[config.mk]
export PLATFORM = ihp-sg13g2
export DESIGN_NAME = ctdown_timer
export DESIGN_NICKNAME = d
export VERILOG_FILES = /design/src/rtl/ctdown_timer.sv
export SDC_FILE = /design/constraint.sdc
export NUM_CORES = 1
export LEC_CHECK = 0
export BUFFER_PORTS_ARGS = -buffer_cell sg13g2_buf_1
export CAP_MARGIN = 20
export CORE_AREA = 30 30 93 96
export CTS_BUF_LIST = sg13g2_buf_8 sg13g2_buf_16
export CTS_CLUSTER_DIAMETER = 60
export CTS_CLUSTER_SIZE = 5
export DETAILED_ROUTE_END_ITERATION = 10
export DIE_AREA = 0 0 123 126
export PLACE_DENSITY = 0.66
export SETUP_SLACK_MARGIN = 0.3
export SLEW_MARGIN = 0
export SYNTH_ARGS = -nofsm -noshare
export SYNTH_HDL_FRONTEND = slang
export SYNTH_SLANG_ARGS = --single-unit
[constraint.sdc]
create_clock -name ck -period 2 [get_ports ck]
set_input_delay 0.4 -clock ck [delete_from_list [all_inputs] [get_ports ck]]
set_output_delay 0.4 -clock ck [all_outputs]
set_load 0.005 [all_outputs]
[src/rtl/ctdown_timer.sv]
// Loadable down-counting timer: load a start value, decrement once per clock
// to zero, then emit a one-cycle done pulse.
module ctdown_timer #(
    parameter int WIDTH = 8
) (
    input  logic             ck,
    input  logic             res,
    input  logic             start,
    input  logic [WIDTH-1:0] load_val,
    input  logic             pause,
    input  logic             abort,
    output logic [WIDTH-1:0] cnt,
    output logic             busy,
    output logic             done,
    output logic             zero,
    output logic [1:0]       dbg_state
);

    // Handshake: start acts as "valid" and ~busy as "ready"; a load happens
    // only on an edge where start=1 and the timer is IDLE, otherwise start is
    // dropped (not queued). done pulses for one cycle when a run completes.
    typedef enum logic [1:0] {
        IDLE = 2'd0,
        RUN  = 2'd1,
        HOLD = 2'd2
    } state_t;

    state_t           state, state_nxt;
    logic [WIDTH-1:0] cnt_nxt;
    logic             busy_nxt;
    logic             done_nxt;
    logic             last_tick;

    assign last_tick = (cnt == WIDTH'(1));

    always_ff @(posedge ck or negedge res) begin
        if (!res) begin
            state <= IDLE;
            cnt   <= '0;
            busy  <= 1'b0;
            done  <= 1'b0;
        end else begin
            state <= state_nxt;
            cnt   <= cnt_nxt;
            busy  <= busy_nxt;
            done  <= done_nxt;
        end
    end

    // Priority while active: abort, then pause, then decrement.
    always_comb begin
        state_nxt = state;
        case (state)
            IDLE: begin
                if (start && (load_val != '0)) state_nxt = RUN;
            end
            RUN, HOLD: begin
                if (abort)          state_nxt = IDLE;
                else if (pause)     state_nxt = HOLD;
                else if (last_tick) state_nxt = IDLE;
                else                state_nxt = RUN;
            end
            default: state_nxt = IDLE;
        endcase
    end

    // cnt is always 0 in IDLE, so a zero load simply reports done.
    always_comb begin
        cnt_nxt  = cnt;
        done_nxt = 1'b0;
        case (state)
            IDLE: begin
                if (start) begin
                    cnt_nxt  = load_val;
                    done_nxt = (load_val == '0);
                end
            end
            RUN, HOLD: begin
                if (abort) begin
                    cnt_nxt = '0;
                end else if (!pause) begin
                    cnt_nxt  = cnt - WIDTH'(1);
                    done_nxt = last_tick;
                end
            end
            default: cnt_nxt = '0;
        endcase
        busy_nxt  = (state_nxt != IDLE);
        zero      = (cnt == '0);
        dbg_state = state;
    end

endmodule

## After elaboration in Yosys (flattened, before gate mapping)

Index checks and enable logic that the tools add are counted.

- Register bits after elaboration: 12
- Input bits: 13
- Output and inout port bits: 13
- Logic and storage cells: 31

- $add $sub $neg: 1
- Equality and inequality tests: 5
- Multiplexer cells: 13
- Reductions and logical operators: 8

Operators with widths:

| operator | count |
|---|---|
| $mux 8 | 3 |
| $logic_not 8->1 | 2 |
| $pmux 8 s2 | 1 |
| $eq 8x1->1 const B | 1 |
| $reduce_bool 8->1 | 1 |
| $sub 8x1->8 const B | 1 |
| $mux 2 | 3 |
| $mux 1 | 4 |
| $pmux 2 s2 | 1 |
| $ne 3x3->1 const B | 1 |
| $eq 2x1->1 const B | 1 |
| $eq 2x2->1 const B | 1 |
| $logic_not 2->1 | 1 |
| $ne 2x2->1 const B | 1 |
| $pmux 1 s2 | 1 |
| $reduce_and 2->1 | 1 |
| $reduce_bool 2->1 | 1 |
| $reduce_or 2->1 | 1 |
| $logic_and 1x1->1 | 1 |

## Depth between registers and ports, before layout

Gate-level depths: netlist of the first run.

- Word-level depth: 6
- Mapped depth: 6
- Mapped depth without buffers: 4

## Least setup slack after synthesis of the first run

OpenSTA, ideal clock, no wires.

- Kind: input to register
- Start point: input abort
- End point: register cnt[7]
- Arrival: 1.092 ns
- Required time: 1.883 ns
- Slack: 0.791 ns
- Stages on the path: 5
- Buffers on the path: 1
- Path through: buf_1 nor4_2 nand4_1 a221oi_1 a21o_1

- Cells in the longest elaborated chain, start to end: 2
- Elaborated cells between the ends (all ways): 4

RTL lines:

| what | RTL line | source |
|---|---|---|
| start: declaration | 11 | `input logic abort,` |
| $mux 8 / $ne 3x3->1 (equally long branches) | - |  |
| $pmux 8 s2 / $reduce_and 2->1 (equally long branches) | - |  |
| end signal: assignment | 44 | `cnt <= cnt_nxt;` |
| end: declaration | 12 | `output logic [WIDTH-1:0] cnt,` |

Parallel ways exist; a longest one is shown, timed or not.
A chain may end at the register's enable or synchronous reset.

## Worst setup path in the final report of the first run

- Start point: register cnt[1]
- End point: output zero

- Cells in the longest elaborated chain, start to end: 1

RTL lines:

| what | RTL line | source |
|---|---|---|
| $logic_not 8->1 | 89 | `zero = (cnt == '0);` |
| end: declaration | 15 | `output logic zero,` |

Every way passes these cells.

==> flow_results.org, run 1 <==
** Place
- Port Buffers :: 25
- At the end of routability-driven placement, the weighted congestion stood at 0.482.
- Sum of net half-perimeters after detailed placement :: 2.99 mm

** Floorplan
- Placeable core region :: 4010 µm²
- Std cell rows :: 17
- The floorplan step defined a die boundary enclosing 15500 µm².
- Num tapcells :: 0
- Die height :: 126 µm
- 26 I/O pins were placed.
- The initial utilization of the core area, before any placement, comes to 36.8%.
- Horizontal die dimension :: 123 µm

** STA
- Setup repair after global routing left no endpoint under its margin.
- The max-slew violation count is 0.
- For the finished layout, the period the worst path requires is 1400 ps.
- Setup TNS Final :: 0 ps
- Ratio of final minimum period to clock period :: 69.9%
- Clock Skew :: 0.909 ps
- Peak clock frequency supported by timing :: 0.716 GHz
- The final count of hold timing violations was 0.
- Transition time at the pin with the least slew margin :: 483 ps
- Final Setup Violations :: 0
- Max-slew headroom :: 80.7%
- Max-fanout violation count :: 0
- The tightest hold path in the finished design has a slack of 321 ps.

** Clock network
- Insertion delay to the later sink of the worst-skew pair :: 130 ps
- Clock-pin slew was measured on the worst setup and hold paths at 30 ps.
- CTS built an H-tree with a depth of 1.
- CTS tree :: built
- The longest clock path from root to sink contains 2 buffers.
- Number of gates given a new drive strength after cts :: 0
- After clock tree synthesis, the flow added hold-fix buffers numbering 0.
- Counting the buffers created by CTS gives 3.
- The tree is rooted in a buf_8.
- Post-CTS repair timing setup buffer count :: 0
- For this design, the sink count on the clock tree is 12.

** Critical path
- WS Path Type :: flip-flop to primary output
- Together, buffers and inverters on the worst path number 1.
- For the worst setup path, the data required time is 1600 ps.
- The worst register-to-register path has a setup slack of 730 ps.
- Data arrival time at the worst-slack endpoint :: 1000 ps
- Traced cell by cell, the critical path runs through nor3_1 > and3_1 > buf_1.
- Critical path startpoint category :: flip-flop
- The slowest stage of the critical path is the nor3_1 cell.
- Type of destination of the critical path :: primary output
- Stage delay of the slowest cell on the critical path :: 360 ps
- Peak fanout along the critical path :: 7
- Dominant delay contributor by cell family on the critical path :: simple AND/OR/NAND/NOR gates

** Synth
- Mapped Cells :: 93
- In this run, distinct cell masters in the synthesized netlist total 26.
- Compound-Gate Fraction of Synth Area :: 18.1%
- Synthesis inferred 12 register bits.
- Warning count from the yosys run :: 1
- Proportion of synthesized chip area in sequential cells :: 39.9%
- When the netlist entered floorplanning its net count stood at 106.
- Measured against the total synthesized area, the mux share comes to 1.23%.
- After synthesis, the cell types taking the most area are dfrbpq_1, a221oi_1, a21o_1.
- Syn_area_per_cell :: 15.9 µm²
- Synthesized-area fraction occupied by xor and xnor cells :: 1.97%
- Of all cell types, the one taking the most synthesized area is dfrbpq_1.
- Area of the mapped netlist :: 1480 µm²
- Combinational family with the most area after synthesis :: simple AND/OR/NAND/NOR gates
- Summing the areas of all and, or, nand and nor instances in the mapped netlist gives 34.6% of the synthesized area.
- Top-area cell type share of the netlist area :: 39.9%

** Power
- PD cells :: 560 nW/µm²
- Standby leakage power :: 145 nW
- Worst voltage drop across the vdd grid :: 2.84 mV
- Overall power consumption after layout is estimated at 0.975 mW.

** Route
- Routed WL :: 3.73 mm
- Number of iterations in the first detailed-routing pass :: 4
- Remaining antenna violation count :: 0
- In the routed design, unresolved DRC markers number 0.
- The routed layout has 867 vias.
- In this run, the number of DRC markers left after iteration 0 of detailed routing was 81.
- Routed WL per cell :: 29.6 µm
- Mean number of vias per cell :: 6.88

** Run
- Reported max-cap violation count :: 0

** Final layout
- Final nets :: 141
- In the layout the commonest cells are buf_1, dfrbpq_1, nand2_1.
- The library cell used most frequently in the layout, excluding fill and tap cells, is buf_1.
- The number of antenna diodes in the final layout is 0.
- Area delta synth->final :: 18.0%
- Cells with a size suffix above 1 make up 3.97% of the layout.

** Min path
- The worst hold path belongs to the class flip-flop to flip-flop.

** Global routing
- The initial antenna violation count is 0.
- Across every metal layer, demand over resource in global routing totals 3.24%.
- Entering global routing, the biggest net connects 9 pins.
- First-pass GRT wire length :: 5.48 mm
- The number of global-route vias before repair is 825.
- For this run the aggregate overflow at the end of global routing stands at 0.

** Status
- Run status :: complete, no violations
==> synthesized netlist by cell type <==
| master | n |
|---|---|
| and3_1 | 3 |
| nor2_1 | 5 |
| nor2b_1 | 1 |
| and4_1 | 1 |
| or3_1 | 7 |
| a21o_1 | 7 |
| nor4_1 | 4 |
| nor2_2 | 1 |
| nand3_1 | 3 |
| buf_4 | 1 |
| buf_1 | 2 |
| nand2_1 | 10 |
| nor4_2 | 1 |
| inv_1 | 2 |
| o21ai_1 | 4 |
| xor2_1 | 1 |
| nor3_1 | 7 |
| mux2_1 | 1 |
| dfrbpq_1 | 12 |
| nand3b_1 | 2 |
| nand4_1 | 2 |
| a221oi_1 | 9 |
| buf_8 | 1 |
| a22oi_1 | 1 |
| xnor2_1 | 1 |
| nand2b_1 | 4 |
==> through the flow <==
step           instances  utilization, %  area (µm²)  setup WS (ps)
4_1_cts              126            43.4        1740            601
2_1_floorplan         93               -        1480            791
5_1_grt              126            43.4        1740            547
3_5_place_dp         123            41.6        1670            570
6_report             126            43.4        1740            603
3_3_place_gp         123            41.6        1670            581
==> routing by layer <==
metal | up-vias | global-route usage, % | routed length, µm
Metal1 | 433 | - | -
Metal2 | 384 | 9.41 | 2060
Metal3 | 50 | 4.05 | 1380
Metal4 | 0 | 0.239 | 283
Metal5 | - | 0 | 0
==> cells by family after synthesis <==
logic type | after synthesis
muxes | 1
buffers and inverters | 6
DFF | 12
xor gates and xnor gates | 2
AOI/OAI and AO/OA | 21
and+or+nand+nor | 51
==> power breakdown <==
| part | total (mW) | internal, mW | switching (mW) |
|---|---|---|---|
| clock network | 0.169 | 0.111 | 0.0582 |
| registers | 0.490 | 0.433 | 0.0570 |
| logic | 0.316 | 0.140 | 0.176 |
| total | 0.975 | 0.683 | 0.291 |
==> final timing paths <==
| kind | start | to | cells after the start |
|---|---|---|---|
| setup / recovery | cnt[1] | zero | 3 |
| hold / removal | cnt[7] | cnt[7] | 1 |
| setup reg to reg | dbg_state[0] | cnt[1] | 5 |
| hold reg to reg | cnt[7] | cnt[7] | 1 |
| max in group asynchronous | res | cnt[4] | 2 |
| min in group asynchronous | res | cnt[2] | 1 |
==> area by class of cell <==
class / instances / area [µm²]
Timing Repair Buffer: 34 / 247
Sequential cell: 12 / 588
Clock buffer: 3 / 70.8
Inverter: 2 / 10.9
Multi-Input combinational cell: 75 / 824
Fill cell: 264 / 2270
==> sequential cells by signal, indices dropped and copies added, names as in the netlist <==
name       flops
dbg_state      2
done           1
busy           1
cnt            8
(Power assumes the default switching activity.)
==> run 2: changes to the inputs <==
==> constraint.sdc (replaced) <==
create_clock -name ck -period 1.3 [get_ports ck]
set_input_delay 0.26 -clock ck [delete_from_list [all_inputs] [get_ports ck]]
set_output_delay 0.26 -clock ck [all_outputs]
set_load 0.005 [all_outputs]
==> run 2 against run 1 <==
Compared with the run above:
- final area grew 17%
- via count increased by 15%
- worst setup slack worse by 350 ps
- sequential cell count unchanged
- count of clock-buffer cells in the layout stayed put
- core utilization rose by 7.5 points
- first-iteration DRC count up 35%
- largest power group unchanged
==> flow_results.org, run 2 (synthesis results as in run 1) <==
** Status
- Run status :: complete, no violations

** Power
- PD cells :: 837 nW/µm²
- Sequential cells account for 44.9% of the total power.
- The completed layout was analyzed and its total power is 1.71 mW.
- Total net switching power :: 0.521 mW
- Worst voltage drop across the vdd grid :: 7.24 mV
- Pint :: 1.19 mW
- Net switching is 30.5% of the power.
- In this run, the clock network consumes 15.9% of the power.
- The share of total power dissipated in combinational logic is 39.1%.
- Summed over all cells, the static leakage comes to 131 nW.

** Critical path
- Dominant delay contributor by cell family on the critical path :: simple AND/OR/NAND/NOR gates
- Peak fanout along the critical path :: 5
- Data on the critical path is required at its endpoint by 1310 ps.
- The number of buffers and inverters on the critical path is 1.
- The worst setup path is captured at a flip-flop.
- Data arrives at the worst endpoint at 1060 ps.
- On the worst path, the slowest cell contributes a delay of 270 ps.
- Critical path startpoint category :: input port
- Cell with the biggest individual delay on the critical path :: nor4_2
- Crit path cell chain :: buf_1 > nor4_2 > nand4_1 > a221oi_1 > a21o_1
- The critical path is of the input port to flip-flop type.

** Global routing
- Busiest metal layer after global routing :: Metal2
- In the global route stage, Metal4 resource usage came out at 0%.
- Entering global routing, the biggest net connects 9 pins.
- In the global route stage, Metal2 resource usage came out at 9.77%.
- The initial antenna violation count came to 0.
- Global routing finished with a remaining overflow of 0.
- Global-route total usage across every layer :: 3.45%
- Global routing consumed, on the Metal3 layer, 4.68% of the routing resources.
- First-pass GRT wire length :: 5.98 mm
- Vias in the first global route :: 921

** STA
- Clock skew on the completed layout was measured at 4.14 ps.
- The max-fanout violation count was 0.
- Transition time at the pin with the least slew margin :: 266 ps
- Number of endpoints with negative hold slack in the final report :: 0
- Setup slack closes at 252 ps.
- Setup TNS Final :: 0 ps
- Max-slew headroom :: 89.4%
- Peak clock frequency supported by timing :: 0.954 GHz
- Across all hold checks on the routed design, the worst slack comes to 325 ps.
- RSZ-0062 raised after global routing :: true
- Of the available clock period, the critical path in the final layout requires 80.6%.
- Number of max-slew violations in the final report :: 0
- Shortest clock period the worst path allows after layout :: 1050 ps
- Final Setup Violations :: 0

** Route
- Summed over all layers, the routed wires come to 4.16 mm.
- The detailed router finished its first iteration with 109 violations.
- Remaining antenna violation count :: 0
- DRT Metal2 WL :: 2.26 mm
- Residual DRC count :: 0
- Summed over all nets, wire length on Metal4 after detailed routing comes to 315 µm.
- The final route contains 996 vias.
- Metal3 wire len :: 1.58 mm
- Number of iterations in the first detailed-routing pass :: 4
- Routed WL per cell :: 26.8 µm
- In the routed layout, each cell is associated on average with a via count of 6.43.

** Floorplan
- Placeable core region :: 4010 µm²
- Horizontal die dimension :: 123 µm
- Measured along the y axis, the die boundary spans 126 µm.
- Num tapcells :: 0
- Pin placement for this block handled 26 I/O pins.
- Std cell rows :: 17
- Die area :: 15500 µm²
- For this configuration, the core starts out at a cell density of 36.8%.

** Clock network
- Clock tree synthesis selected as its root buffer the cell buf_8.
- Number of clock buffers inserted by TritonCTS :: 3
- The number of hold buffers added after CTS was 0.
- CTS clock-pin slew for the worst setup and hold paths :: 30 ps
- For the worst-skew pair, the clock arrives at the later sink with an insertion delay of 130 ps.
- CTS tree :: built
- Maximum count of clock buffers along a single path :: 2
- The clock net in this run drives a total of 12 sinks.
- CTS built an H-tree with a depth of 1.

** Final layout
- The top cell types in the final layout, fill and taps aside, are buf_1, nand2_1, a221oi_1.
- The number of antenna diodes in the final layout is 0.
- Layout cell share with drive strength beyond 1 :: 18.7%
- The layout has 247 filler cells.
- Finished layout cell area :: 2040 µm²
- Non-filler cells, final :: 155
- The register with the most flip-flops in the layout has 8 of them.
- Commonest non-fill, non-tap cell in the layout :: buf_1
- Area delta synth->final :: 38.4%
- Share of the core filled with cells in the final layout :: 50.9%
- Final nets :: 169
- More flip-flops sit in one register than any other, and that register is cnt.

** Place
- Including well taps, the total number of placed cells is 125.
- Once placement finished, the instance area stood at 1700 µm².
- RePlAce Congestion :: 0.500
- Sum of net half-perimeters after detailed placement :: 3.04 mm
- Port Buffers :: 25
- At the placement stage, the worst setup path has a slack of 152 ps.

** Run
- Reported max-cap violation count :: 0

** Min path
- Type of the most critical hold path :: flip-flop to flip-flop
==> run 2: cell types whose count changed in the layout (fill, tap and decap cells not counted), moves of 2 or more <==
cell	previous run	this run
buf_8	3	5
dfrbpq_1	12	5
nor2_2	1	3
buf_2	0	8
nor2_1	5	3
dfrbpq_2	0	7
buf_1	34	52
==> run 2: power by group through the flow <==
stage | Sequential, mW | Combinational (mW) | Clock (mW)
after global placement | 0.766 | 0.485 | 0
after CTS | 0.769 | 0.590 | 0.274
final | 0.768 | 0.669 | 0.272
after floorplan | 0.761 | 0.302 | 0
after global routing | 0.781 | 0.737 | 0.289
after detailed placement | 0.770 | 0.490 | 0
==> run 2: path summary, 6_finish.rpt <==
check,from,to,slack (ps),cells past startpoint
hold / removal,cnt[7],cnt[7],320,1
setup / recovery,abort,cnt[7],250,5
setup reg to reg,dbg_state[1],cnt[1],260,7
max in group asynchronous,res,cnt[7],680,2
min in group asynchronous,res,cnt[3],410,1
hold reg to reg,cnt[7],cnt[7],320,1
==> run 2: cell type report <==
type                       count  area [µm²]  share of cell area (%)
inverter                       2        10.9                   0.533
sequential                    12         601                    29.4
clock buffer                   3        70.8                    3.47
clock inverter                 1        5.44                   0.267
multi-input combinational     75         856                    42.0
timing repair buffer          62         497                    24.4
==> run 2: per-layer routing <==
layer | share of wire, % | up-vias
Metal5 | 0 | -
Metal4 | 7.6 | 0
Metal3 | 38 | 51
Metal2 | 54 | 454
Metal1 | - | 491
==> run 2: repair_timing <==
item | CTS | global route
setup endpoints to repair | 9 | 12
setup buffers | 16 | 10
pin swaps | 9 | 7
resized for setup | 10 | 9
==> run 2: worst reg2reg max path: stages, from the launching register on <==
cell and delay [ps]:
dfrbpq_2 210, xor2_1 130, buf_2 120, buf_8 80, buf_1 70, nand3_1 90
a221oi_1 140, a21o_1 100
==> run 3: changes to the inputs <==
==> constraint.sdc (replaced) <==
create_clock -name ck -period 1.1 [get_ports ck]
set_input_delay 0.22 -clock ck [delete_from_list [all_inputs] [get_ports ck]]
set_output_delay 0.22 -clock ck [all_outputs]
set_load 0.005 [all_outputs]
==> run 3 against run 2 <==
Compared with the run above:
- core utilization is 1.4 points higher
- sequential power rose by 16%
- critical path type is now flip-flop to flip-flop
- cell count rose by 0.65%
- critical endpoint is now cnt[4]
- count of clock-buffer cells in the layout is the same
==> flow_results.org, run 3 (synthesis results as in run 1) <==
** Status
- The flow ran to the end, and the final reports show no timing, DRC or antenna violations.

** Power
- Power spread over the standard cell area amounts to 972 nW/µm².
- Across the VDD grid, the largest voltage drop is 4.46 mV.
- Standby leakage power :: 129 nW
- Total power after layout :: 2.04 mW

** STA
- Shortest clock period the worst path allows after layout :: 1030 ps
- Transition time at the pin with the least slew margin :: 194 ps
- The max-fanout violation count came to 0.
- The final count of hold timing violations is 0.
- The final critical path takes up 93.5% of the cycle.
- RSZ-0062 raised after global routing :: true
- The max-slew violation count is 0.
- Final Setup Violations :: 0
- Derived from the worst setup path, the maximum achievable clock frequency is 0.973 GHz.
- Clock skew on the completed layout was measured at 1.21 ps.
- Across all setup checks in the final design, the least slack found is 71.8 ps.
- The worst pin sits at a relative slew slack of 92.3%.

** Final layout
- In the final layout, the share of cells above drive strength 1 is 26.9%.
- Once layout is complete, the utilization of the core stands at 52.3%.
- For this run, the post-layout net count is 171.
- Leaving out fill and tap cells, the most frequent cell in the layout is buf_1.
- Leading cell types in the layout, fill and taps excluded :: buf_1, buf_2, nand2_1, a221oi_1, dfrbpq_2
- After routing the design area is 2100 µm².
- Area delta synth->final :: 42.1%
- Register with the most flip-flops :: cnt
- Number of flip-flops in the largest register :: 8
- 0 antenna diodes ended up in the layout.
- Non-filler cells, final :: 156

** Clock network
- Maximum count of clock buffers along a single path :: 2
- At the later pin of the worst-skew pair, clock insertion delay measures 130 ps.
- After clock tree synthesis, the clock-pin slew on the worst setup and hold paths is 30 ps.
- TritonCTS built the clock tree.
- Number of clock buffers inserted by TritonCTS :: 3
- Buffer cell driving the clock tree root :: buf_8
- Htree depth :: 1
- CTS Hold Bufs :: 0
- Num Clock Sinks :: 12

** Floorplan
- Num tapcells :: 0
- Die height :: 126 µm
- The floorplan step set the die width to 123 µm.
- The core region is 4010 µm².
- # IOs :: 26
- The floorplan step defined a die boundary enclosing 15500 µm².
- The floorplan has 17 rows.
- Once the floorplan was initialized, standard cells occupied 36.8% of the core.

** Global routing
- Summed over all layers, the global routing overflow is 0.
- Initial antenna violation count :: 0
- Entering global routing, the biggest net connects 9 pins.
- Global routing consumed, over all layers together, 3.49% of the routing resources.
- The first global-routing pass estimated 6.09 mm of wire.
- The number of global-route vias before repair came to 923.

** Critical path
- Of all nets on the critical path, the largest fanout is 4.
- Dominant delay contributor by cell family on the critical path :: buffers and inverters
- Crit path cell chain :: buf_1 > buf_1 > xnor2_1 > buf_2 > nor3_1 > or3_1 > a21o_1
- WS Path Type :: flip-flop to flip-flop
- Critical path startpoint category :: flip-flop
- For the worst setup path, the data arrival time is 1040 ps.
- Bufs and invs on worst path :: 3
- Type of destination of the critical path :: flip-flop
- Cell seen most often among critical-path stages :: buf_1
- Data on the critical path is required at its endpoint by 1110 ps.
- Cell with the biggest individual delay on the critical path :: dfrbpq_2
- Stage delay of the slowest cell on the critical path :: 200 ps

** Route
- Residual DRC count :: 0
- Total number of vias :: 969
- After detailed routing, the total wire length is 4.14 mm.
- For this run, the detailed router's first-pass iteration total came to 4.
- Mean number of vias per cell :: 6.21
- The first routing iteration left 73 violations.
- Remaining antenna violation count :: 0
- After detailed routing, the average wire length per cell comes to 26.5 µm.

** Place
- Placed instance area :: 1740 µm²
- Number of cells in the design after placement :: 129
- Sum of net half-perimeters after detailed placement :: 3.04 mm
- Port buffering added 25 buffers.
- RePlAce Congestion :: 0.497
- Worst setup slack before clock tree synthesis :: 71.6 ps

** Run
- The tool flagged a number of max-cap violations equal to 0.

** Min path
- In this run the worst hold path is classified as input port to flip-flop.
run 3: what timing repair did:
action	in CTS	in global routing
gates resized for setup	20	10
endpoints found under the setup margin	13	13
pin swaps	12	12
gates cloned	0	0
setup buffers	15	9
run 3: per-stage QoR:
| stage | TNS [ps] | hold WS [ps] |
|---|---|---|
| after floorplan | 0 | 317 |
| after global placement | 0 | 323 |
| after detailed placement | 0 | 323 |
| after CTS | 0 | 299 |
| after global routing | -23.1 | 342 |
| final | 0 | 316 |
run 3: final timing paths:
check | from | endpoint | slack (ps) | cells past startpoint
min in group asynchronous | res | cnt[3] | 400 | 1
hold reg to reg | cnt[7] | cnt[7] | 330 | 1
max in group asynchronous | res | busy | 490 | 2
hold / removal | start | done | 320 | 3
setup / recovery | dbg_state[1] | cnt[4] | 70 | 7
setup reg to reg | dbg_state[1] | cnt[4] | 70 | 7
run 3: area by class of cell:
class | count | area [µm²]
fill | 245 | 1910
multi-input combinational | 75 | 878
sequential | 12 | 604
timing repair buffer | 64 | 532
clock buffer | 3 | 70.8
inverter | 2 | 10.9
run 3: routing by layer:
metal,GRT usage (%),wire [µm]
Metal5,0,0
Metal4,0,245
Metal3,4.75,1470
Metal2,9.89,2420
run 3: power by group:
group,internal [mW],switching [mW]
Clock,0.201,0.107
Combinational,0.418,0.416
Sequential,0.811,0.0832
Total,1.43,0.607
run 3: worst reg2reg max path, stage by stage (launching register included):
cell and delay, ps:
dfrbpq_2 200, buf_1 70, buf_1 70, xnor2_1 120, buf_2 130, nor3_1 40, or3_1 160, a21o_1 110
